[src/rtl/regfile_pkg.sv]
// Shared types and default sizing for the register-file write-back arbiter.
// Covers the register index type, the requester encoding and the default parameter values.
package regfile_pkg;

  localparam int DATA_W    = 32;
  localparam int NUM_REGS  = 32;
  localparam int ZERO_REG  = 31;
  localparam int REG_IDX_W = 5;

  typedef logic [REG_IDX_W-1:0] reg_idx_t;

  typedef enum logic {
    ALU = 1'b0,
    LD  = 1'b1
  } req_e;

endpackage

[src/rtl/regfile_scoreboard.sv]
// Pending-destination scoreboard: an issue sets a bit, a write-back clears it,
// and the block answers the operand hazard queries and reports a registered population count.
module regfile_scoreboard #(
  parameter int NUM_REGS = regfile_pkg::NUM_REGS,
  parameter int ZERO_REG = regfile_pkg::ZERO_REG
) (
  input  logic       clk_i,
  input  logic       rst_n_i,
  input  logic       issue_i,
  input  logic [4:0] issue_rc_i,
  input  logic       clr_i,
  input  logic [4:0] clr_rc_i,
  input  logic [4:0] qa_i,
  input  logic [4:0] qb_i,
  output logic       busy_a_o,
  output logic       busy_b_o,
  output logic [5:0] pending_cnt_o
);
  import regfile_pkg::*;

  localparam reg_idx_t ZERO_IDX = reg_idx_t'(ZERO_REG);

  logic [NUM_REGS-1:0] pending_q;
  logic [NUM_REGS-1:0] pending_nxt;
  logic [NUM_REGS-1:0] set_mask;
  logic [NUM_REGS-1:0] clr_mask;
  logic [5:0]          cnt_q;

  function automatic logic [5:0] popcount(input logic [NUM_REGS-1:0] v);
    logic [5:0] c;
    c = '0;
    for (int i = 0; i < NUM_REGS; i++) c = c + 6'(v[i]);
    return c;
  endfunction

  // Set is applied after clear so a same-cycle issue keeps the bit reserved.
  always_comb begin
    set_mask = '0;
    clr_mask = '0;
    if (issue_i && issue_rc_i != ZERO_IDX) set_mask[issue_rc_i] = 1'b1;
    if (clr_i) clr_mask[clr_rc_i] = 1'b1;
    pending_nxt           = (pending_q & ~clr_mask) | set_mask;
    pending_nxt[ZERO_IDX] = 1'b0;
  end

  always_ff @(posedge clk_i or negedge rst_n_i) begin
    if (!rst_n_i) begin
      pending_q <= '0;
      cnt_q     <= '0;
    end else begin
      pending_q <= pending_nxt;
      cnt_q     <= popcount(pending_q);
    end
  end

  assign busy_a_o      = pending_q[qa_i];
  assign busy_b_o      = pending_q[qb_i];
  assign pending_cnt_o = cnt_q;

endmodule

[src/rtl/regfile_wb_arbiter.sv]
// Round-robin arbiter between ALU and load write-back requests feeding a single
// register-file write port, with a destination scoreboard for hazard queries.
module regfile_wb_arbiter #(
  parameter int DATA_W   = regfile_pkg::DATA_W,
  parameter int NUM_REGS = regfile_pkg::NUM_REGS,
  parameter int ZERO_REG = regfile_pkg::ZERO_REG
) (
  input  logic              clk_i,
  input  logic              rst_n_i,
  input  logic              alu_valid_i,
  input  logic [4:0]        alu_rc_i,
  input  logic [DATA_W-1:0] alu_wd_i,
  output logic              alu_ready_o,
  input  logic              ld_valid_i,
  input  logic [4:0]        ld_rc_i,
  input  logic [DATA_W-1:0] ld_wd_i,
  output logic              ld_ready_o,
  input  logic              issue_i,
  input  logic [4:0]        issue_rc_i,
  input  logic [4:0]        qa_i,
  input  logic [4:0]        qb_i,
  output logic              busy_a_o,
  output logic              busy_b_o,
  output logic              werf_o,
  output logic [4:0]        rc_o,
  output logic [DATA_W-1:0] wd_o,
  output logic [5:0]        pending_cnt_o
);
  import regfile_pkg::*;

  localparam reg_idx_t ZERO_IDX = reg_idx_t'(ZERO_REG);

  req_e              rr_ptr;
  logic              contest_p0;
  logic              xfer_p0;
  reg_idx_t          rc_p0;
  logic [DATA_W-1:0] wd_p0;
  logic              werf_p1;
  reg_idx_t          rc_p1;
  logic [DATA_W-1:0] wd_p1;

  // Stage p0: combinational grant and write-data select
  always_comb begin
    contest_p0  = alu_valid_i && ld_valid_i;
    alu_ready_o = alu_valid_i && (!ld_valid_i || rr_ptr == ALU);
    ld_ready_o  = ld_valid_i && (!alu_valid_i || rr_ptr == LD);
    xfer_p0     = alu_ready_o || ld_ready_o;
    rc_p0       = ld_ready_o ? ld_rc_i : alu_rc_i;
    wd_p0       = ld_ready_o ? ld_wd_i : alu_wd_i;
  end

  // Stage p1: registered write port; zero-register writes are accepted but never strobed
  always_ff @(posedge clk_i or negedge rst_n_i) begin
    if (!rst_n_i) begin
      rr_ptr  <= LD;
      werf_p1 <= 1'b0;
      rc_p1   <= '0;
      wd_p1   <= '0;
    end else begin
      if (contest_p0) rr_ptr <= (rr_ptr == ALU) ? LD : ALU;
      werf_p1 <= xfer_p0 && (rc_p0 != ZERO_IDX);
      if (xfer_p0) begin
        rc_p1 <= rc_p0;
        wd_p1 <= wd_p0;
      end
    end
  end

  assign werf_o = werf_p1;
  assign rc_o   = rc_p1;
  assign wd_o   = wd_p1;

  regfile_scoreboard #(
    .NUM_REGS (NUM_REGS),
    .ZERO_REG (ZERO_REG)
  ) u_scoreboard (
    .clk_i         (clk_i),
    .rst_n_i       (rst_n_i),
    .issue_i       (issue_i),
    .issue_rc_i    (issue_rc_i),
    .clr_i         (werf_p1),
    .clr_rc_i      (rc_p1),
    .qa_i          (qa_i),
    .qb_i          (qb_i),
    .busy_a_o      (busy_a_o),
    .busy_b_o      (busy_b_o),
    .pending_cnt_o (pending_cnt_o)
  );

endmodule

[config.mk]
export PLATFORM = asap7
export DESIGN_NAME = regfile_wb_arbiter
export DESIGN_NICKNAME = d
export VERILOG_FILES = /design/src/rtl/regfile_pkg.sv /design/src/rtl/regfile_scoreboard.sv /design/src/rtl/regfile_wb_arbiter.sv
export SDC_FILE = /design/constraint.sdc
export NUM_CORES = 1
export LEC_CHECK = 0
export ABC_CLOCK_PERIOD_IN_PS = 610
export CAP_MARGIN = 20
export CORE_UTILIZATION = 38
export CORNER = BC
export DETAILED_ROUTE_END_ITERATION = 12
export DONT_BUFFER_PORTS = 1
export HOLD_SLACK_MARGIN = 5.0
export PLACE_DENSITY = 0.66
export SLEW_MARGIN = 40
export SYNTH_ARGS = -nofsm -noshare
export SYNTH_HDL_FRONTEND = slang
export SYNTH_HIERARCHICAL = 1
export SYNTH_MINIMUM_KEEP_SIZE = 0
export SYNTH_SLANG_ARGS = --single-unit
[constraint.sdc]
# times in ps, capacitances in fF
create_clock -name clk_i -period 610 [get_ports clk_i]
set_input_delay 122 -clock clk_i [delete_from_list [all_inputs] [get_ports clk_i]]
set_output_delay 122 -clock clk_i [all_outputs]
set_load 2 [all_outputs]
==> out/summary.md, run 1 <==
* 591 ps — arrival time of the worst setup path
* 0 — Final Hold Violating Endpoints
* BUFx4_ASAP7_75t_R — Clock Tree Root
* 0.3656 — share of the yosys chip area belonging to registers
* 969 — fill cell count
* 7.636 — number of vias per cell after detailed routing
* 841 um — M3 wire length
* 0.4470 — Slew HR
* 4 — peak fanout along the critical path
* 0.6055 — RePlAce Congestion
* 2.348 um — mean routed wirelength per cell
* 646 ps — Data required, critical path
* 0.08043 — global routing usage summed across all routing layers
* register — critical path startpoint category
* 200.2 um2 — floorplan core area
* 0 — Finish-stage setup viols
* reg2reg — crit path kind
* 770 — final layout net count
* 554.9 ps — shortest clock period the worst path allows after layout
* 0.3886 — initial core utilization
* 1802 MHz — maximum operating frequency
* 82.68 um2 — design area
* 77.77 um2 — cell area after synthesis
* 1.789 mm — Post-Route WL
* 2.720 ps — setup clock skew after layout
* 0.4131 — final core area utilization
* 0 — post-CTS setup buffers
* 0 — remaining antenna violation count
* 0.9096 — final worst-path cycle share
* 142 — # IOs
* 2 — CTS Buffer Depth
* 52 — std cell rows
* finished, final reports clean — run status
* 6.318% — area growth from synthesis to layout
* 3 — H-Tree Level Count
* 5275 — via count of the first global-routing pass
* 762 — number of cells in the finished layout apart from fillers
* 33 — Distinct cells, synth
* 16.31 um — die extent in y
* 0.1290 um2 — mean instance size in the synthesized netlist
* 311 um — M4 wire length
* M6 — highest signal layer in the routed design
* 0 — cts hold-fix bufs
* 79 — largest net degree at the start of global routing
* 47 ps — insertion delay to the later sink of the worst-skew pair
* 0 — max-cap violations
* no — RSZ-0062 raised after global routing
* 0 — Gates resized, CTS repair
* 5819 — via count
* 4 — TritonRoute pass-1 iters
* 265.9 um2 — die area
* 176.9 ps — Least-Margin Pin Slew
* 546 um — routed length on M2
* 235 — DRC violation total after the first TritonRoute iteration
* 744 — Placed Cells
* 17 ps — clock-pin slew on the worst setup and hold paths
* 80.70 um2 — cell area after placement
* 0.1672 — fraction of layout cells with a size suffix above 1
* 0 — number of design rule violations left after detail routing
* u_scoreboard/pending_q[7] — launch instance of the worst register-to-register path
* 0 — Antenna Cells
* done — CTS tree
* 0 — port bufs
* u_scoreboard/pending_q[7] — start point of the critical path
* 1.408 mm — Detailed Place HPWL
* 41.13 um2 — multi-input logic area
* 0 ps — setup_tns
* 603 — synthesized instance count
* 9 — CTS buffer count
* 2.706 mm — global-route wire length before repair
* 0 — Slew Limit Fails
* 16.31 um — Die W
* INVx1_ASAP7_75t_R — commonest non-fill, non-tap cell in the layout
* register — Setup crit end kind
* 75 — Sink Count
* 28.43 um2 — area taken by flip-flops and latches
* 33 — yosys synthesis warning count
* 108 x INVx1_ASAP7_75t_R, 75 x DFFASRHQNx1_ASAP7_75t_R, 75 x TIEHIx1_ASAP7_75t_R, 63 x AO21x1_ASAP7_75t_R, 49 x AND3x1_ASAP7_75t_R — most used cells in the layout excluding fill and tap cells
* 75 — number of flip-flops and latches in the synthesized netlist
* 0 — overall overflow remaining after global route
* u_scoreboard/pending_q[0] — hold path startpoint
* reg2reg — Hold Crit Class
registers in the layout, indices dropped and copies added, names as in the netlist:
name	cells
u_scoreboard/pending_q	31
wd_o	32
rr_ptr	1
werf_o	1
u_scoreboard/pending_cnt_o	5
rc_o	5
layout make-up:
cell class                 count  area share
tie                           76     0.04020
clock inverter                 1   0.0008817
multi-input combinational    380      0.4974
timing repair buffer           2    0.003527
tap                          104     0.03668
inverter                     109     0.05784
clock buffer                  15     0.01957
sequential                    75      0.3439
Yosys cell counts:
| cell type | number | share of area |
|---|---|---|
| OR5x1_ASAP7_75t_R | 2 | 0.0030 |
| XNOR2x2_ASAP7_75t_R | 7 | 0.014 |
| TIELOx1_ASAP7_75t_R | 1 | 0.00056 |
| OA21x2_ASAP7_75t_R | 11 | 0.014 |
| AND2x2_ASAP7_75t_R | 42 | 0.047 |
| NAND2x1_ASAP7_75t_R | 40 | 0.045 |
| AO32x1_ASAP7_75t_R | 2 | 0.0030 |
| FAx1_ASAP7_75t_R | 23 | 0.060 |
| DFFASRHQNx1_ASAP7_75t_R | 75 | 0.37 |
| BUFx12f_ASAP7_75t_R | 2 | 0.0067 |
| MAJx2_ASAP7_75t_R | 3 | 0.0051 |
| OAI21x1_ASAP7_75t_R | 16 | 0.024 |
| AO33x2_ASAP7_75t_R | 2 | 0.0037 |
| AND2x4_ASAP7_75t_R | 1 | 0.0019 |
| BUFx2_ASAP7_75t_R | 26 | 0.024 |
| OR3x1_ASAP7_75t_R | 23 | 0.026 |
| AND5x1_ASAP7_75t_R | 3 | 0.0045 |
| INVx1_ASAP7_75t_R | 108 | 0.061 |
| AO221x1_ASAP7_75t_R | 38 | 0.071 |
| BUFx6f_ASAP7_75t_R | 3 | 0.0056 |
| AOI21x1_ASAP7_75t_R | 10 | 0.015 |
| BUFx3_ASAP7_75t_R | 5 | 0.0056 |
| TIEHIx1_ASAP7_75t_R | 2 | 0.0011 |
| INVx2_ASAP7_75t_R | 1 | 0.00075 |
| NOR2x1_ASAP7_75t_R | 10 | 0.011 |
| NOR2x2_ASAP7_75t_R | 1 | 0.0019 |
| AND3x1_ASAP7_75t_R | 49 | 0.055 |
| OA211x2_ASAP7_75t_R | 23 | 0.034 |
| XOR2x2_ASAP7_75t_R | 1 | 0.0021 |
| OR4x1_ASAP7_75t_R | 3 | 0.0039 |
| AOI221x1_ASAP7_75t_R | 1 | 0.0026 |
| AO21x1_ASAP7_75t_R | 63 | 0.071 |
| AND4x1_ASAP7_75t_R | 6 | 0.0079 |
critical path, cell delays in order (launching register included):
cell                     delay [ps]
DFFASRHQNx1_ASAP7_75t_R          60
FAx1_ASAP7_75t_R                 64
INVx1_ASAP7_75t_R                15
FAx1_ASAP7_75t_R                 50
INVx1_ASAP7_75t_R                15
FAx1_ASAP7_75t_R                 42
INVx1_ASAP7_75t_R                14
FAx1_ASAP7_75t_R                 37
INVx1_ASAP7_75t_R                13
FAx1_ASAP7_75t_R                 39
INVx1_ASAP7_75t_R                14
FAx1_ASAP7_75t_R                 37
INVx1_ASAP7_75t_R                13
FAx1_ASAP7_75t_R                 24
FAx1_ASAP7_75t_R                 29
FAx1_ASAP7_75t_R                 27
XNOR2x2_ASAP7_75t_R              31
XNOR2x2_ASAP7_75t_R              20
worst paths after layout:
kind,cells past startpoint,to,slack (ps)
worst max-delay path,17,u_scoreboard/pending_cnt_o[3],55
worst min-delay path,2,u_scoreboard/pending_q[0],49
worst max register to register,17,u_scoreboard/pending_cnt_o[3],55
worst min register to register,2,u_scoreboard/pending_q[0],49
max in group asynchronous,0,rr_ptr,503
min in group asynchronous,0,wd_o[27],56
per-layer routing:
layer | track usage | up-vias
M2 | 0.1605 | 3139
M4 | 0.04728 | 78
M3 | 0.1597 | 571
M7 | 0 | -
M5 | 0.02815 | 2
M6 | 0 | 0
M1 | - | 2029
cells by family (layout without fill, tap and decap cells):
group           Yosys count  in the layout  synth area share
simple gates            180            180            0.2075
compound gates          166            166            0.2394
buf+inv                 145            127            0.1039
flops                    75             75            0.3656
fa+ha+maj                26             26           0.06543
xor+xnor                  8              8           0.01650
other cells               3             76          0.001687
stage by stage:
step / hold WS (ps) / setup WS, ps
2_1_floorplan: 44.45 / 82.17
3_3_place_gp: 46.93 / 68.67
3_5_place_dp: 48.71 / 55.18
4_1_cts: 49.00 / 54.33
5_1_grt: 50.48 / 30.73
6_report: 49.32 / 55.12
Power of run 1 is not shown: default switching activity piles up to over one toggle a cycle in this logic, so the estimate is an artifact.
==> inputs of run 2 (changes only) <==
CORE_ASPECT_RATIO = 1.75   (was unset)
PLACE_DENSITY = unset   (was 0.66)
PLACE_DENSITY_LB_ADDON = 0.1   (was unset)
==> out/summary.md, run 2 (same netlist as run 1, synthesis figures left out) <==
* 200.2 um2 — floorplan core area, about the same
* 0.1359 — global-route track usage on M2, was 0.1605
* 0 — port bufs, unchanged
* u_scoreboard/pending_q[7] — launch instance of the worst register-to-register path, unchanged
* u_scoreboard/pending_cnt_o[3] — endpoint of the worst setup timing path, unchanged
* no — RSZ-0062 raised after global routing, unchanged
* 75 — Sink Count, unchanged
* 32 — flip-flop count of the largest register, all copies and words added, unchanged
* 5713 — via count, was 5819
* 772 — final layout net count, was 770
* 0 — post-CTS setup buffers, unchanged
* 0 — cts hold-fix bufs, unchanged
* 0.08988 — global routing usage summed across all routing layers, was 0.08043
* 0 — Gates resized, CTS repair, unchanged
* 171 — DRC violation total after the first TritonRoute iteration, was 235
* 4 — peak fanout along the critical path, unchanged
* 3 — H-Tree Level Count, unchanged
* 17 — cells on worst reg2reg path, unchanged
* BUFx4_ASAP7_75t_R — Clock Tree Root, unchanged
* 12.81 um — Die W, was 16.31 um
* 5487 — via count of the first global-routing pass, was 5275
* FAx1 > INVx1 > FAx1 > INVx1 > FAx1 > INVx1 > FAx1 > INVx1 > FAx1 > INVx1 > FAx1 > INVx1 > FAx1 > FAx1 > FAx1 > XNOR2x2 > XNOR2x2 — CP Cell Sequence, unchanged
* 2.517 um — mean routed wirelength per cell, was 2.348 um
* 17 ps — clock-pin slew on the worst setup and hold paths, about the same
* 0.04081 — M4 global-route usage, was 0.04728
* FAx1_ASAP7_75t_R — cell with the largest stage delay on the worst path, unchanged
* 0.9046 — final worst-path cycle share, was 0.9096
* 0.3885 — initial core utilization, was 0.3886
* 69 — std cell rows, was 52
* 142 — # IOs, unchanged
* 1074 — fill cell count, was 969
* 2 — CTS Buffer Depth, unchanged
* 0 — remaining antenna violation count, unchanged
* 47 ps — insertion delay to the later sink of the worst-skew pair, about the same
* 645 ps — Data required, critical path, was 646 ps
* 58 ps — reg2reg setup slack, was 55 ps
* 0 — Antenna Cells, unchanged
* 108 x INVx1_ASAP7_75t_R, 75 x DFFASRHQNx1_ASAP7_75t_R, 75 x TIEHIx1_ASAP7_75t_R, 63 x AO21x1_ASAP7_75t_R, 49 x AND3x1_ASAP7_75t_R — most used cells in the layout excluding fill and tap cells, unchanged
* 0 — overall overflow remaining after global route, unchanged
* finished, final reports clean — run status, unchanged
* 268.1 um2 — die area, was 265.9 um2
* 20.93 um — die extent in y, was 16.31 um
* 0.4878 — Slew HR, was 0.4470
* 1812 MHz — maximum operating frequency, was 1802 MHz
* 0.2112 — M3 capacity usage during global routing, was 0.1597
* register — critical path startpoint category, unchanged
* M3 — most used routing layer in global routing, was M2
* adder cells — Crit path max-delay family, unchanged
* INVx1_ASAP7_75t_R — commonest non-fill, non-tap cell in the layout, unchanged
* reg2reg — crit path kind, unchanged
* 0 ps — setup_tns, unchanged
* 7.168 — number of vias per cell after detailed routing, was 7.636
* 4 — TritonRoute pass-1 iters, unchanged
* 551.8 ps — shortest clock period the worst path allows after layout, was 554.9 ps
* 6 — buffers plus inverters on the worst setup path, unchanged
* 17 — critical path depth in cells, unchanged
* 0 — Finish-stage setup viols, unchanged
* 0.1684 — fraction of layout cells with a size suffix above 1, was 0.1672
* 7.892% — area growth from synthesis to layout, was 6.318%
* register — Setup crit end kind, unchanged
* 41.13 um2 — multi-input logic area, unchanged
* 0 — Final Hold Violating Endpoints, unchanged
* 0 — Slew Limit Fails, unchanged
* 9 — CTS buffer count, unchanged
* reg2reg — Hold Crit Class, unchanged
* 61 ps — max incr delay on CP, was 64 ps
* done — CTS tree, unchanged
* u_scoreboard/pending_q[7] — start point of the critical path, unchanged
* 0.5649 — RePlAce Congestion, was 0.6055
* 586 ps — arrival time of the worst setup path, was 591 ps
* 0 — max-cap violations, unchanged
* 2.947 mm — global-route wire length before repair, was 2.706 mm
* 79 — largest net degree at the start of global routing, unchanged
* 2.006 mm — Post-Route WL, was 1.789 mm
* FAx1_ASAP7_75t_R — most numerous cell on the critical path, unchanged
* 163.9 ps — Least-Margin Pin Slew, was 176.9 ps
* 1.606 mm — Detailed Place HPWL, was 1.408 mm
* u_scoreboard/pending_cnt_o[3] — Crit Reg-Reg Endpoint, unchanged
* 28.43 um2 — area taken by flip-flops and latches, unchanged
* 0 — number of design rule violations left after detail routing, unchanged
* 2.870 ps — setup clock skew after layout, was 2.720 ps
-- run 2: changes by cell type in the layout (fill, tap and decap cells not counted) --
| cell | delta |
|---|---|
| INVx4_ASAP7_75t_R | +1 |
| BUFx6f_ASAP7_75t_R | +2 |
| INVx3_ASAP7_75t_R | -1 |
| BUFx2_ASAP7_75t_R | -1 |
-- run 2: cell type report --
class	count	area share
Timing Repair Buffer	4	0.006950
Clock buffer	14	0.01842
Multi-Input combinational cell	380	0.4902
Tie cell	76	0.03962
Sequential cell	75	0.3388
Inverter	109	0.05699
Tap cell	138	0.04796
Clock inverter	1	0.001043
-- run 2: metrics by stage --
step           worst slack (ps)  instance area, um2  hold slack (ps)  utilization  cells
6_report                  58.21               83.91            47.50       0.4191    797
3_3_place_gp              67.11               81.69            46.67       0.4081    778
2_1_floorplan             82.17               80.96            44.45            -    676
3_5_place_dp              60.19               81.98            47.11       0.4095    780
5_1_grt                   37.68               83.91            48.96       0.4191    797
4_1_cts                   58.51               83.62            47.36       0.4177    795
-- run 2: worst min path at each step --
stage / slack (ps) / startpoint / cells after the start / to
3_3_place_gp: 47 / u_scoreboard/pending_q[17] / 2 / u_scoreboard/pending_q[17]
4_1_cts: 47 / u_scoreboard/pending_q[0] / 2 / u_scoreboard/pending_q[0]
3_5_place_dp: 47 / u_scoreboard/pending_q[0] / 2 / u_scoreboard/pending_q[0]
2_1_floorplan: 44 / u_scoreboard/pending_q[26] / 2 / u_scoreboard/pending_q[26]
6_report: 47 / u_scoreboard/pending_q[26] / 2 / u_scoreboard/pending_q[26]
5_1_grt: 49 / u_scoreboard/pending_q[26] / 2 / u_scoreboard/pending_q[26]
-- run 2: worst min-delay path: stages (launching register included) --
cell                     delay (ps)
DFFASRHQNx1_ASAP7_75t_R          43
AO21x1_ASAP7_75t_R               13
NAND2x1_ASAP7_75t_R               5
-- run 2: routing by layer --
layer,vias up,wire [um],part of all wire
M5,4,155,0.077
M2,3157,524,0.26
M7,-,0,0
M6,2,0,0
M3,422,1108,0.55
M4,95,216,0.11
M1,2033,-,-
Power of run 2 is left out for the same reason.
==> inputs of run 3 (changes only) <==
CORE_ASPECT_RATIO = 1.1   (was 1.75)
GPL_TIMING_DRIVEN = 1   (was unset)
==> out/summary.md, run 3 (same netlist as run 1, synthesis figures left out) <==
* 3.660 ps — setup clock skew after layout, was 2.870 ps
* 751 — Placed Cells, was 780
* 1.874 mm — Post-Route WL, was 2.006 mm
* reg2reg — crit path kind, unchanged
* 79 — largest net degree at the start of global routing, unchanged
* 0 — post-CTS setup buffers, unchanged
* 55 — std cell rows, was 69
* 0.1646 — fraction of layout cells with a size suffix above 1, was 0.1684
* 595 ps — arrival time of the worst setup path, was 586 ps
* 0.08565 — global routing usage summed across all routing layers, was 0.08988
* 53.07 ps — pre-CTS setup slack, was 60.19 ps
* 1069 — fill cell count, was 1074
* 142 — # IOs, unchanged
* 645 ps — Data required, critical path, about the same
* 2.842 mm — global-route wire length before repair, was 2.947 mm
* 0 — Antenna Cells, unchanged
* 4 — TritonRoute pass-1 iters, unchanged
* 0.4437 — Slew HR, was 0.4878
* 1787 MHz — maximum operating frequency, was 1812 MHz
* 2.446 um — mean routed wirelength per cell, was 2.517 um
* 0.3848 — initial core utilization, was 0.3885
* FAx1_ASAP7_75t_R — most numerous cell on the critical path, unchanged
* 5603 — via count, was 5713
* 3 — H-Tree Level Count, unchanged
* register — critical path startpoint category, unchanged
* 17.00 um — die extent in y, was 20.93 um
* 766 — number of cells in the finished layout apart from fillers, was 797
* 75 — Sink Count, unchanged
* 49 ps — insertion delay to the later sink of the worst-skew pair, was 47 ps
* 223 — DRC violation total after the first TritonRoute iteration, was 171
* 17 ps — clock-pin slew on the worst setup and hold paths, about the same
* 0 — remaining antenna violation count, unchanged
* 65 ps — max incr delay on CP, was 61 ps
* 2 — CTS Buffer Depth, unchanged
* 769 — final layout net count, was 772
* 559.7 ps — shortest clock period the worst path allows after layout, was 551.8 ps
* BUFx4_ASAP7_75t_R — Clock Tree Root, unchanged
* 0 — Gates resized, CTS repair, unchanged
* 0 — cts hold-fix bufs, unchanged
* 4 — peak fanout along the critical path, unchanged
* 50.35 ps — slack of the critical path, was 58.21 ps
* 0 — Final Hold Violating Endpoints, unchanged
* 202.1 um2 — floorplan core area, was 200.2 um2
* 265.9 um2 — die area, was 268.1 um2
* no — RSZ-0062 raised after global routing, unchanged
* done — CTS tree, unchanged
* 0.9175 — final worst-path cycle share, was 0.9046
* 108 x INVx1_ASAP7_75t_R, 75 x DFFASRHQNx1_ASAP7_75t_R, 75 x TIEHIx1_ASAP7_75t_R, 63 x AO21x1_ASAP7_75t_R, 49 x AND3x1_ASAP7_75t_R — most used cells in the layout excluding fill and tap cells, unchanged
* register — Setup crit end kind, unchanged
* 9 — CTS buffer count, unchanged
* 0.4104 — final core area utilization, was 0.4191
* reg2reg — Hold Crit Class, unchanged
* 41.13 um2 — multi-input logic area, unchanged
* 7.315 — number of vias per cell after detailed routing, was 7.168
* 178.0 ps — Least-Margin Pin Slew, was 163.9 ps
* 0 — overall overflow remaining after global route, unchanged
* 0.5814 — RePlAce Congestion, was 0.5649
* 0 ps — setup_tns, unchanged
* FAx1 > INVx1 > FAx1 > INVx1 > FAx1 > INVx1 > FAx1 > INVx1 > FAx1 > INVx1 > FAx1 > INVx1 > FAx1 > FAx1 > FAx1 > XNOR2x2 > XNOR2x2 — CP Cell Sequence, unchanged
* 0 — max-cap violations, unchanged
* FAx1_ASAP7_75t_R — cell with the largest stage delay on the worst path, unchanged
* 28.43 um2 — area taken by flip-flops and latches, unchanged
* 0 — Finish-stage setup viols, unchanged
* 0 — Slew Limit Fails, unchanged
* 6.636% — area growth from synthesis to layout, was 7.892%
* 0 — port bufs, unchanged
* 5280 — via count of the first global-routing pass, was 5487
* 1.452 mm — Detailed Place HPWL, was 1.606 mm
* finished, final reports clean — run status, unchanged
* INVx1_ASAP7_75t_R — commonest non-fill, non-tap cell in the layout, unchanged
* 32 — flip-flop count of the largest register, all copies and words added, unchanged
* 15.64 um — Die W, was 12.81 um
* 0 — number of design rule violations left after detail routing, unchanged
run 3: metrics by stage:
step	hold WS, ps	instance area, um2
after detailed placement	47.21	80.96
final	47.09	82.93
after global placement	46.81	80.96
after global routing	48.78	82.93
after floorplan	44.45	80.96
after CTS	47.40	82.93
run 3: worst paths after layout:
check | from | endpoint | slack [ps] | cells after the start
setup / recovery | u_scoreboard/pending_q[7] | u_scoreboard/pending_cnt_o[3] | 50 | 17
setup reg to reg | u_scoreboard/pending_q[7] | u_scoreboard/pending_cnt_o[3] | 50 | 17
hold / removal | u_scoreboard/pending_q[17] | u_scoreboard/pending_q[17] | 47 | 2
hold reg to reg | u_scoreboard/pending_q[17] | u_scoreboard/pending_q[17] | 47 | 2
min in group asynchronous | rst_n_i | wd_o[10] | 53 | 0
max in group asynchronous | rst_n_i | u_scoreboard/pending_q[21] | 528 | 0
run 3: critical path: cells and delay by family (launching register included):
family,cells,cell delay (ps)
fa+ha+maj,9,350
buf+inv,6,85
flops,1,60
xor+xnor,2,51
run 3: layer usage:
layer / vias to the layer above / wire length [um] / share of wire / track usage
M2: 3143 / 618 / 0.33 / 0.1642
M5: 0 / 109 / 0.058 / 0.02985
M4: 90 / 230 / 0.12 / 0.04774
M7: - / 0 / 0 / 0
M3: 344 / 915 / 0.49 / 0.1782
M1: 2026 / - / - / -
M6: 0 / 0 / 0 / 0
run 3: final cells by class:
| cell class | instances | area share |
|---|---|---|
| clock buffers | 13 | 0.02162 |
| multi-input cells | 380 | 0.4960 |
| repair buffers | 1 | 0.001055 |
| clock inverters | 2 | 0.002110 |
| flip-flops and latches | 75 | 0.3428 |
| inverters | 109 | 0.05767 |
| tie cells | 76 | 0.04008 |
| well taps | 110 | 0.03868 |
Power of run 3 is left out for the same reason.
